--- src/rtl/pano_button.sv ---
// ---------------------------------------------------------------------------
// pano_button
//   Samples the active-low Pano push button, synchronises and debounces it,
//   then classifies each press as SHORT or LONG. Classified events are handed
//   to control logic through a single-entry event register.
//
// Ports
//   SYSCLK        in   1  system clock, all logic on the rising edge
//   RESET_N       in   1  synchronous active-low reset
//   BUTTON_N      in   1  raw button pin, asynchronous, 0 = pressed
//   PRESSED       out  1  debounced button level, 1 = pressed
//   EVT_VALID     out  1  an event is pending in the holding register
//   EVT_CODE      out  2  2'b01 SHORT, 2'b10 LONG (meaningful with EVT_VALID)
//   EVT_READY     in   1  consumer accepts the pending event
//   EVT_OVERFLOW  out  1  one-cycle pulse: an event was dropped (register full)
//   fsm_state     out  2  current classifier state (0 idle, 1 held, 2 long held)
//
// Event handshake: an event transfers on every rising edge where EVT_VALID and
// EVT_READY are both 1. While EVT_VALID is 1 and EVT_READY is 0, EVT_VALID and
// EVT_CODE hold steady. EVT_VALID never depends combinationally on EVT_READY.
// ---------------------------------------------------------------------------
module pano_button #(
  parameter int DEBOUNCE_CYCLES = 250000,
  parameter int LONG_CYCLES     = 25000000,
  parameter int CNT_W           = 26
) (
  input  logic       SYSCLK,
  input  logic       RESET_N,
  input  logic       BUTTON_N,
  output logic       PRESSED,
  output logic       EVT_VALID,
  output logic [1:0] EVT_CODE,
  input  logic       EVT_READY,
  output logic       EVT_OVERFLOW,
  output logic [1:0] fsm_state
);

  typedef enum logic [1:0] {
    ST_IDLE      = 2'd0,
    ST_HELD      = 2'd1,
    ST_LONG_HELD = 2'd2
  } state_t;

  localparam logic [CNT_W-1:0] DBC_LAST  = CNT_W'(DEBOUNCE_CYCLES - 1);
  localparam logic [CNT_W-1:0] LONG_LAST = CNT_W'(LONG_CYCLES - 1);
  localparam logic [1:0]       CODE_SHORT = 2'b01;
  localparam logic [1:0]       CODE_LONG  = 2'b10;

  // -------------------------------------------------------------------------
  // Two-flop synchroniser. Reset value 1 means "released", so a button held
  // through reset shows up as a fresh press once it has been debounced.
  // -------------------------------------------------------------------------
  logic sync1;
  logic sync2;

  always_ff @(posedge SYSCLK) begin
    if (!RESET_N) begin
      sync1 <= 1'b1;
      sync2 <= 1'b1;
    end else begin
      sync1 <= BUTTON_N;
      sync2 <= sync1;
    end
  end

  logic btn;
  assign btn = ~sync2;

  // -------------------------------------------------------------------------
  // Debounce: the synchronised level must differ from PRESSED for
  // DEBOUNCE_CYCLES consecutive edges before PRESSED follows it. Any edge on
  // which the levels agree restarts the count, so short bounces are ignored.
  // -------------------------------------------------------------------------
  logic [CNT_W-1:0] dbc;
  logic             level_diff;
  logic             toggle;
  logic             rise;
  logic             fall;

  assign level_diff = btn ^ PRESSED;
  assign toggle     = level_diff && (dbc == DBC_LAST);
  // rise/fall mark the edge on which PRESSED changes value.
  assign rise       = toggle && !PRESSED;
  assign fall       = toggle && PRESSED;

  always_ff @(posedge SYSCLK) begin
    if (!RESET_N) begin
      dbc     <= '0;
      PRESSED <= 1'b0;
    end else if (!level_diff) begin
      dbc <= '0;
    end else if (toggle) begin
      dbc     <= '0;
      PRESSED <= ~PRESSED;
    end else begin
      dbc <= dbc + 1'b1;
    end
  end

  // -------------------------------------------------------------------------
  // Press classifier
  // -------------------------------------------------------------------------
  state_t           state;
  state_t           state_next;
  logic [CNT_W-1:0] hold_cnt;
  logic [CNT_W-1:0] hold_next;
  logic             emit;
  logic [1:0]       emit_code;

  always_ff @(posedge SYSCLK) begin
    if (!RESET_N) begin
      state    <= ST_IDLE;
      hold_cnt <= '0;
    end else begin
      state    <= state_next;
      hold_cnt <= hold_next;
    end
  end

  always_comb begin
    state_next = state;
    hold_next  = hold_cnt;
    emit       = 1'b0;
    emit_code  = 2'b00;
    case (state)
      ST_IDLE: begin
        if (rise) begin
          state_next = ST_HELD;
          hold_next  = '0;
        end
      end
      ST_HELD: begin
        if (hold_cnt == LONG_LAST) begin
          // LONG wins if the release lands on the very same edge; in that case
          // go straight back to idle so the classifier does not wait for a
          // fall that has already happened. hold_cnt saturates here.
          emit       = 1'b1;
          emit_code  = CODE_LONG;
          state_next = fall ? ST_IDLE : ST_LONG_HELD;
        end else if (fall) begin
          emit       = 1'b1;
          emit_code  = CODE_SHORT;
          state_next = ST_IDLE;
        end else begin
          hold_next = hold_cnt + 1'b1;
        end
      end
      ST_LONG_HELD: begin
        // The LONG event was already reported when the threshold was crossed.
        if (fall) begin
          state_next = ST_IDLE;
        end
      end
      default: begin
        state_next = ST_IDLE;
      end
    endcase
  end

  assign fsm_state = state;

  // -------------------------------------------------------------------------
  // Single-entry event register. A new event is loaded whenever the register
  // is empty or is being drained on the same edge; otherwise the new event is
  // dropped and the overflow pulse is raised for one cycle.
  // -------------------------------------------------------------------------
  logic reg_full;
  assign reg_full = EVT_VALID && !EVT_READY;

  always_ff @(posedge SYSCLK) begin
    if (!RESET_N) begin
      EVT_VALID    <= 1'b0;
      EVT_CODE     <= 2'b00;
      EVT_OVERFLOW <= 1'b0;
    end else begin
      EVT_OVERFLOW <= emit && reg_full;
      if (emit) begin
        if (!reg_full) begin
          EVT_VALID <= 1'b1;
          EVT_CODE  <= emit_code;
        end
      end else if (EVT_VALID && EVT_READY) begin
        EVT_VALID <= 1'b0;
      end
    end
  end

endmodule

--- config.mk ---
export PLATFORM = asap7
export DESIGN_NAME = pano_button
export DESIGN_NICKNAME = d
export VERILOG_FILES = /design/src/rtl/pano_button.sv
export SDC_FILE = /design/constraint.sdc
export NUM_CORES = 1
export LEC_CHECK = 0
export BUFFER_PORTS_ARGS = -buffer_cell BUFx2_ASAP7_75t_R
export CORE_AREA = 1 1 11.5 11.7
export CORNER = BC
export CTS_CLUSTER_DIAMETER = 10
export DETAILED_ROUTE_END_ITERATION = 12
export DIE_AREA = 0 0 12.5 12.7
export PLACE_DENSITY = 0.58
export SETUP_SLACK_MARGIN = 20.0
export SKIP_CTS_REPAIR_TIMING = 1
export SYNTH_ARGS = -nofsm -noshare
export SYNTH_HDL_FRONTEND = slang
export SYNTH_SLANG_ARGS = --single-unit
--- constraint.sdc ---
# times in ps, capacitances in fF
create_clock -name SYSCLK -period 438 [get_ports SYSCLK]
set_input_delay 65.7 -clock SYSCLK [delete_from_list [all_inputs] [get_ports SYSCLK]]
set_output_delay 65.7 -clock SYSCLK [all_outputs]
set_load 1 [all_outputs]
==> results.json, run 1 <==
{
  "outcome": "finished clean",
  "holdPathEnd": "sync2",
  "worst_slew_pin_slew_ps": 143,
  "whs_path_depth": 1,
  "drt_iter0_drc": 71,
  "critPathMaxStageDelay_ps": 62,
  "reg2regPathDepth": 6,
  "clkPwrFrac_pct": 39.1,
  "crit_path_end_kind": "flop",
  "design_area_sq_um": 51.5,
  "async_flop_share_pct": 0,
  "synth_common_cells": "61 x DFFHQNx1, 45 x INVx1, 30 x OR3x1",
  "synthTopCellsByArea": "DFFHQNx1 37%, OR3x1 5.4%, AND4x1 5.3%",
  "finClkSkew_ps": 3.83,
  "synthCells": 391,
  "cp_common_cell": "OR4x1",
  "grt_max_degree": 37,
  "setup-tns-final_ps": 0,
  "htree_levels": 3,
  "hold_violations": 0,
  "min_period_over_period_pct": 69.0,
  "io_pins": 11,
  "yosysWarnings": 1,
  "die_y_microns": 12.7,
  "cp_slowest_cell": "AOI22x1",
  "drive_gt1_share_pct": 25.4,
  "synth_most_common_cell": "DFFHQNx1",
  "synthFlopType": "DFFHQNx1",
  "dpl_cell_area_sq_um": 50.1,
  "syn_area_per_cell_sq_um": 0.124,
  "max_slew_margin_pct": 55.4,
  "wl_m3_microns": 443,
  "path_cells": "OR3x1, OR4x1, OR4x1, AOI22x1, OA21x2, AO221x1",
  "netlist_area_sq_um": 48.4,
  "synth_fp_nets": 395,
  "place_congestion": 0.570,
  "tritoncts": "built",
  "grt_overflow": 0,
  "dieArea_sq_um": 159,
  "remaining_drc_errors": 0,
  "p_switching_uw": 80.1,
  "p_per_area_nw_per_um2": 6900,
  "route.m4.wl_microns": 52,
  "clk_latency_ps": 46,
  "synth-seq-cells": 61,
  "synth_cell_types": 30,
  "routed_wl_microns": 961,
  "grt_usage_pct": 7.73,
  "rsz0062_at_grt": "false",
  "synth_top_area_share_pct": 36.8,
  "worstReg2RegEnd": "hold_cnt[8]",
  "cts.sinks": 61,
  "fmax_ghz": 3.31,
  "final_cells": 476,
  "setup_violations": 0,
  "yosys.area.top_type": "DFFHQNx1",
  "combinationalPowerShare_pct": 2.1,
  "critPathMaxFanout": 20,
  "dp_hpwl_microns": 657,
  "cap_violations": 0,
  "path_delay_family": "compound AO/OA/AOI/OAI gates",
  "path_buf_inv": 0,
  "avgRoutedWirePerCell_microns": 2.02,
  "hold_path.class": "reg -> reg",
  "numCtsBuffers": 9,
  "antenna_cells": 0,
  "die-width_microns": 12.5,
  "r2r_slack_ps": 136,
  "internal_power_uw": 275,
  "m2_length_microns": 446,
  "hp-start": "sync1",
  "dp.cells": 462,
  "ys_seq_area_share_pct": 36.8,
  "fin_nets": 399,
  "rr_startpoint": "hold_cnt[0]",
  "drt_first_pass_iters": 3,
  "clock_path_buffers": 2,
  "io_buffers": 10,
  "start_util_pct": 44.1,
  "static-leakage-power_nw": 31.8,
  "rows": 39,
  "cp-start-kind": "flop",
  "core-area_sq_um": 110,
  "critical_path_class": "reg -> reg",
  "via_per_inst": 7.38,
  "slew_violations": 0,
  "p_seq_share_pct": 58.8,
  "syn2layout_area_growth_pct": 6.45,
  "vias": 3513,
  "antenna_left": 0,
  "clkSlewWorstSetupHoldPaths_ps": 23,
  "fin_crit_ps": 302,
  "grt_pass1_vias": 3232,
  "cp.required_ps": 475,
  "grt_first_pass_wirelength_microns": 1550,
  "ir_drop_uv": 2310,
  "root_buffer": "BUFx2",
  "p_sw_share_pct": 22.5,
  "crit_arrival_ps": 339
}
-- area by class of cell --
cell class                 count  area, sq um
clock buffer                  14         1.36
timing repair buffer          11        0.816
sequential                    61         17.8
inverter                      45         1.97
multi-input combinational    267         27.3
tap                           78         2.27
fill                         593         58.2
-- power groups by stage --
stage	combinational, mW	sequential [mW]	clock (mW)
floorplan	0.00640	0.218	0
detailed placement	0.00747	0.218	0
global route	0.00781	0.209	0.149
finish	0.00742	0.209	0.139
CTS	0.00748	0.209	0.141
global placement	0.00742	0.218	0
-- cell usage in the layout, fill, tap and decap left out, types with 2 or more instances in the layout --
master,synthesis,routed
DFFHQNx1,61,61
INVx1,45,45
OR3x1,30,30
AND4x1,25,25
AND3x1,25,25
OR4x1,24,24
AND2x2,22,22
NOR2x1,19,19
AO21x1,19,19
BUFx2,17,19
OA21x2,18,18
NAND2x1,13,13
OR2x2,12,12
XOR2x2,9,9
OAI21x1,9,9
AND5x1,8,8
OA211x2,8,8
OR5x1,6,6
AO32x1,4,4
BUFx4f,0,4
NOR3x1,3,3
XNOR2x2,2,2
AOI211x1,2,2
AO211x2,2,2
AO221x1,2,2
-- cells by family after synthesis --
kind of cell	after synthesis	synth area share, %
AO/OA/AOI/OAI	68	15.9
AND/OR/NAND/NOR	188	36.9
buffers and inverters	63	6.81
flip-flops	61	36.8
XOR/XNOR	11	3.65
-- through the flow --
step / power, mW / util, % / hold WS, ps / worst slack, ps
final: 0.356 / 46.9 / 30.0 / 136
after global routing: 0.366 / 46.9 / 27.4 / 128
after CTS: 0.358 / 46.9 / 30.0 / 137
after detailed placement: 0.225 / 45.7 / 31.7 / 137
after global placement: 0.225 / 45.7 / 30.4 / 141
after floorplan: 0.224 / - / 30.4 / 172
-- per-layer routing --
| metal | vias up | track usage (%) | part of all wire (%) |
|---|---|---|---|
| M4 | 17 | 2.33 | 5.4 |
| M7 | - | 0 | 0 |
| M3 | 121 | 14.0 | 46 |
| M5 | 0 | 2.70 | 2.0 |
| M6 | 0 | 0 | 0 |
| M1 | 1414 | - | - |
| M2 | 1961 | 19.0 | 46 |
-- state kept, by name (all words and copies together), names as in the netlist --
name and flops:
fsm_state 2, hold_cnt 26, EVT_OVERFLOW 1, sync2 1, PRESSED 1, dbc 26, EVT_VALID 1, EVT_CODE 2
sync1 1
-- how the worst max path moves through the flow --
stage,startpoint,cells after the start,endpoint,slack [ps]
floorplan,dbc[4],7,dbc[25],172
finish,hold_cnt[0],6,hold_cnt[8],136
global route,hold_cnt[0],6,hold_cnt[8],128
global placement,hold_cnt[0],6,hold_cnt[8],141
CTS,hold_cnt[0],6,hold_cnt[8],137
detailed placement,hold_cnt[0],6,hold_cnt[8],137
No activity file was read; power rests on OpenSTA's default activity.
==> run 2, diff against run 1 <==
--- a/config.mk
+++ b/config.mk
@@ -11,7 +11,7 @@
 export CTS_CLUSTER_DIAMETER = 10
 export DETAILED_ROUTE_END_ITERATION = 12
 export DIE_AREA = 0 0 12.5 12.7
-export PLACE_DENSITY = 0.58
+export PLACE_DENSITY = 0.61
 export SETUP_SLACK_MARGIN = 20.0
 export SKIP_CTS_REPAIR_TIMING = 1
 export SYNTH_ARGS = -nofsm -noshare
==> constraint.sdc (replaced) <==
# times in ps, capacitances in fF
create_clock -name SYSCLK -period 260 [get_ports SYSCLK]
set_input_delay 39 -clock SYSCLK [delete_from_list [all_inputs] [get_ports SYSCLK]]
set_output_delay 39 -clock SYSCLK [all_outputs]
set_load 1 [all_outputs]
==> run 2 against run 1 <==
Against the previous run:
- power rose by 100%
- via count increased by 1.9%
- sequential cell count is the same
- first-iteration DRC count fell by 11%
- highest routed layer unchanged
- routed wire length fell by 0.42%
- combinational power rose by 78%
- core utilization increased by 3.2 points
- worst setup slack got worse by 110 ps
- sequential power grew 68%
==> results.json, run 2 (synthesized netlist as in run 1, its figures left out) <==
{
  "whs_ps": 4.68,
  "fin_crit_ps": 235,
  "internal_power_uw": 569,
  "outcome": "finished clean",
  "post-route-util_pct": 50.2,
  "whs_path_depth": 2,
  "top_layer": "M5",
  "cp-start-kind": "flop",
  "hold_path.class": "in -> reg",
  "reg2regPathDepth": 6,
  "rows": 39,
  "antenna_left": 0,
  "remaining_drc_errors": 0,
  "dpl_cell_area_sq_um": 52.6,
  "drive_gt1_share_pct": 31.8,
  "combinationalPowerShare_pct": 1.9,
  "p_seq_share_pct": 49.5,
  "ir_drop_uv": 9550,
  "grt_usage_pct": 7.64,
  "fmax_ghz": 4.25,
  "dp_hpwl_microns": 693,
  "slew_violations": 0,
  "syn2layout_area_growth_pct": 13.8,
  "cap_violations": 0,
  "p_per_area_nw_per_um2": 12900,
  "clkPwrFrac_pct": 48.7,
  "m2_length_microns": 398,
  "via_per_inst": 7.08,
  "fillCellCount": 575,
  "start_util_pct": 44.1,
  "critPathMaxFanout": 6,
  "root_buffer": "BUFx2",
  "drt_iter0_drc": 63,
  "tritoncts": "built",
  "setup_violations": 0,
  "grt_pass1_vias": 3287,
  "routed_wl_microns": 957,
  "fin_nets": 428,
  "die-width_microns": 12.5,
  "cts.sinks": 61,
  "core-area_sq_um": 110,
  "crit_arrival_ps": 274,
  "vias": 3580,
  "hold_violations": 0,
  "clkSlewWorstSetupHoldPaths_ps": 24,
  "grt_overflow": 0,
  "min_period_over_period_pct": 90.5,
  "cp.required_ps": 298,
  "die_y_microns": 12.7,
  "wl_m3_microns": 486,
  "drt_first_pass_iters": 4,
  "layout_common_cells": "59 x DFFHQNx1, 45 x INVx1, 29 x OR3x1",
  "antenna_cells": 0,
  "route.m4.wl_microns": 53,
  "critical_path_class": "reg -> reg",
  "avgRoutedWirePerCell_microns": 1.89,
  "numCtsBuffers": 9,
  "p_sw_share_pct": 20.0,
  "setup-tns-final_ps": 0,
  "p_switching_uw": 142,
  "final_common_cell": "DFFHQNx1",
  "clock_path_buffers": 2,
  "rsz0062_at_grt": "false",
  "crit_path_end_kind": "flop",
  "grt_max_degree": 27,
  "io_buffers": 10,
  "io_pins": 11,
  "top_regs": "dbc (26), hold_cnt (26)",
  "clk_latency_ps": 46,
  "design_area_sq_um": 55.1,
  "htree_levels": 3,
  "finClkSkew_ps": 3.92,
  "dieArea_sq_um": 159,
  "static-leakage-power_nw": 37.4,
  "place_congestion": 0.572,
  "max_slew_margin_pct": 77.2,
  "grt_first_pass_wirelength_microns": 1560,
  "worst_slew_pin_slew_ps": 72.9
}
[run 2: cell types whose count changed in the layout (fill, tap and decap cells not counted)]
cell      before  now
BUFx3          1   27
BUFx24         0    2
DFFHQNx1      61   59
DFFHQNx2       0    2
OR4x1         24   22
OR4x2          0    2
BUFx12         1    2
BUFx2         19   20
BUFx4f         4    3
BUFx6f         0    1
OR3x1         30   29
OR3x2          0    1
[run 2: path summary, 6_finish.rpt]
check,start,endpoint,slack [ps]
worst max-delay path,dbc[0],dbc[25],25
worst min-delay path,BUTTON_N,sync1,5
worst max register to register,dbc[0],dbc[25],25
worst min register to register,sync1,sync2,30
[run 2: power groups by stage]
stage / sequential (mW) / combinational, mW / clock [mW]
floorplan: 0.367 / 0.0108 / 0
global placement: 0.366 / 0.0132 / 0
detailed placement: 0.366 / 0.0131 / 0
CTS: 0.352 / 0.0131 / 0.350
global route: 0.352 / 0.0137 / 0.361
finish: 0.352 / 0.0132 / 0.346
[run 2: metrics by stage]
| stage | instances | setup slack (ps) | power [mW] |
|---|---|---|---|
| after floorplan | 391 | -1.08 | 0.377 |
| after global placement | 489 | 21.1 | 0.380 |
| after detailed placement | 489 | 19.2 | 0.380 |
| after CTS | 504 | 21.6 | 0.715 |
| after global routing | 506 | 20.3 | 0.727 |
| final | 506 | 24.8 | 0.711 |
[run 2: final cells by class]
cell class              instances  area, sq um  area share (%)
clock buffers                  15         2.19            3.97
inverters                      45         1.97            3.58
multi-input cells             267         27.3            49.7
flip-flops and latches         61         17.8            32.4
well taps                      78         2.27            4.13
repair buffers                 40         3.47            6.30
[run 2: per-layer routing]
layer,global-route usage [%],vias to the layer above
M1,-,1473
M6,0,0
M2,17.7,1952
M4,2.23,22
M3,15.4,133
M7,0,-
M5,1.80,0
[run 2: worst max-delay path: stages (launching register included)]
cell	delay, ps
DFFHQNx2	45
OR5x1	38
OR4x1	28
OR4x2	40
OR5x1	35
XOR2x2	27
AND2x4	13
==> run 3, diff against run 2 <==
--- a/config.mk
+++ b/config.mk
@@ -6,11 +6,12 @@
 export NUM_CORES = 1
 export LEC_CHECK = 0
 export BUFFER_PORTS_ARGS = -buffer_cell BUFx2_ASAP7_75t_R
-export CORE_AREA = 1 1 11.5 11.7
+export CORE_AREA = 1 1 14.5 9.4
 export CORNER = BC
 export CTS_CLUSTER_DIAMETER = 10
 export DETAILED_ROUTE_END_ITERATION = 12
-export DIE_AREA = 0 0 12.5 12.7
+export DIE_AREA = 0 0 15.5 10.4
+export GPL_ROUTABILITY_DRIVEN = 0
 export PLACE_DENSITY = 0.61
 export SETUP_SLACK_MARGIN = 20.0
 export SKIP_CTS_REPAIR_TIMING = 1
==> run 3 against run 2 <==
Against the previous run:
- worst setup slack worse by 1.3 ps
- register-to-register slack about the same
- routed wire length up 6.2%
- clock skew down 0.73 ps
- cell count down 2.2%
- sequential share of layout area down 0.29 points
- sequential power about the same
- critical endpoint unchanged
- highest routed layer unchanged
==> results.json, run 3 (synthesized netlist as in run 1, its figures left out) <==
{
  "max_slew_margin_pct": 77.2,
  "static-leakage-power_nw": 38.5,
  "final.setup.worst_slack_ps": 23.6,
  "drive_gt1_share_pct": 32.9,
  "antenna_cells": 0,
  "rsz0062_at_grt": "false",
  "cts.sinks": 61,
  "p_per_area_nw_per_um2": 14300,
  "p_sw_share_pct": 20.8,
  "core-area_sq_um": 109,
  "io_pins": 11,
  "die_y_microns": 10.4,
  "setup-tns-final_ps": 0,
  "fmax_ghz": 4.23,
  "cap_violations": 0,
  "final_cells": 495,
  "dp_hpwl_microns": 752,
  "crit_path_end_kind": "flop",
  "ir_drop_uv": 5000,
  "fin_nets": 434,
  "remaining_drc_errors": 0,
  "antenna_left": 0,
  "clock_path_buffers": 2,
  "whs_ps": 8.68,
  "grt_max_degree": 26,
  "cp.required_ps": 300,
  "grt_usage_pct": 7.91,
  "hold_path.class": "in -> reg",
  "power.total_uw": 792,
  "critical_path_class": "reg -> reg",
  "route.m4.wl_microns": 109,
  "post-route-util_pct": 51.0,
  "dp_slack_ps": 18.1,
  "grt_overflow": 0,
  "combinationalPowerShare_pct": 1.8,
  "fillCellCount": 543,
  "min_period_over_period_pct": 90.9,
  "clk_latency_ps": 48,
  "slew_violations": 0,
  "avgRoutedWirePerCell_microns": 2.05,
  "dieArea_sq_um": 161,
  "clkSlewWorstSetupHoldPaths_ps": 17,
  "hold_violations": 0,
  "critPathMaxFanout": 6,
  "r2r_slack_ps": 24,
  "layout_common_cells": "59 x DFFHQNx1, 45 x INVx1, 34 x BUFx3",
  "finClkSkew_ps": 3.18,
  "via_per_inst": 7.52,
  "tritoncts": "built",
  "internal_power_uw": 628,
  "outcome": "finished clean",
  "rows": 30,
  "p_seq_share_pct": 44.6,
  "syn2layout_area_growth_pct": 14.8,
  "final_common_cell": "DFFHQNx1",
  "dpl_cell_area_sq_um": 52.5,
  "grt_first_pass_wirelength_microns": 1610,
  "fin_crit_ps": 236,
  "drt_first_pass_iters": 4,
  "routed_wl_microns": 1020,
  "design_area_sq_um": 55.5,
  "htree_levels": 3,
  "io_buffers": 10,
  "numCtsBuffers": 9,
  "worst_slew_pin_slew_ps": 73.0,
  "top_regs": "dbc (26), hold_cnt (26)",
  "crit_arrival_ps": 277,
  "start_util_pct": 44.4,
  "cp-start-kind": "flop",
  "p_switching_uw": 164,
  "dp.cells": 476,
  "clkPwrFrac_pct": 53.6,
  "die-width_microns": 15.5,
  "setup_violations": 0,
  "wl_m3_microns": 392,
  "vias": 3724,
  "grt_pass1_vias": 3267,
  "root_buffer": "BUFx4",
  "m2_length_microns": 497,
  "drt_iter0_drc": 78
}
## run 3: final timing paths
check,end,depth (start not counted),start
worst max-delay path,dbc[25],6,dbc[2]
worst min-delay path,sync2,2,RESET_N
worst min register to register,sync2,1,sync1
worst max register to register,dbc[25],6,dbc[2]
## run 3: final cells by class
| class | instances | area, sq um | area share [%] |
|---|---|---|---|
| clock buffers | 13 | 2.46 | 4.44 |
| clock inverters | 3 | 0.292 | 0.525 |
| inverters | 45 | 1.97 | 3.54 |
| multi-input cells | 267 | 27.3 | 49.2 |
| flip-flops and latches | 61 | 17.8 | 32.1 |
| well taps | 60 | 1.75 | 3.15 |
| repair buffers | 46 | 3.92 | 7.06 |
## run 3: per-layer routing
layer  track usage [%]  share of wire (%)  vias up
M3                11.7                 39      218
M5                2.03                1.7        0
M6                   0                  0        0
M2                22.5                 49     2005
M4                2.82                 11       15
M7                   0                  0        -
M1                   -                  -     1486
## run 3: power by group through the flow
| stage | clock, mW | sequential, mW | combinational, mW |
|---|---|---|---|
| after floorplan | 0 | 0.367 | 0.0108 |
| after detailed placement | 0 | 0.367 | 0.0141 |
| after CTS | 0.429 | 0.353 | 0.0141 |
| after global routing | 0.438 | 0.353 | 0.0151 |
| after global placement | 0 | 0.367 | 0.0142 |
| final | 0.424 | 0.353 | 0.0145 |
## run 3: critical path, stage by stage, from the launching register on
cell      delay, ps
DFFHQNx1         47
OR5x1            38
OR4x1            28
OR4x2            40
OR5x1            35
XOR2x2           27
AND2x4           13
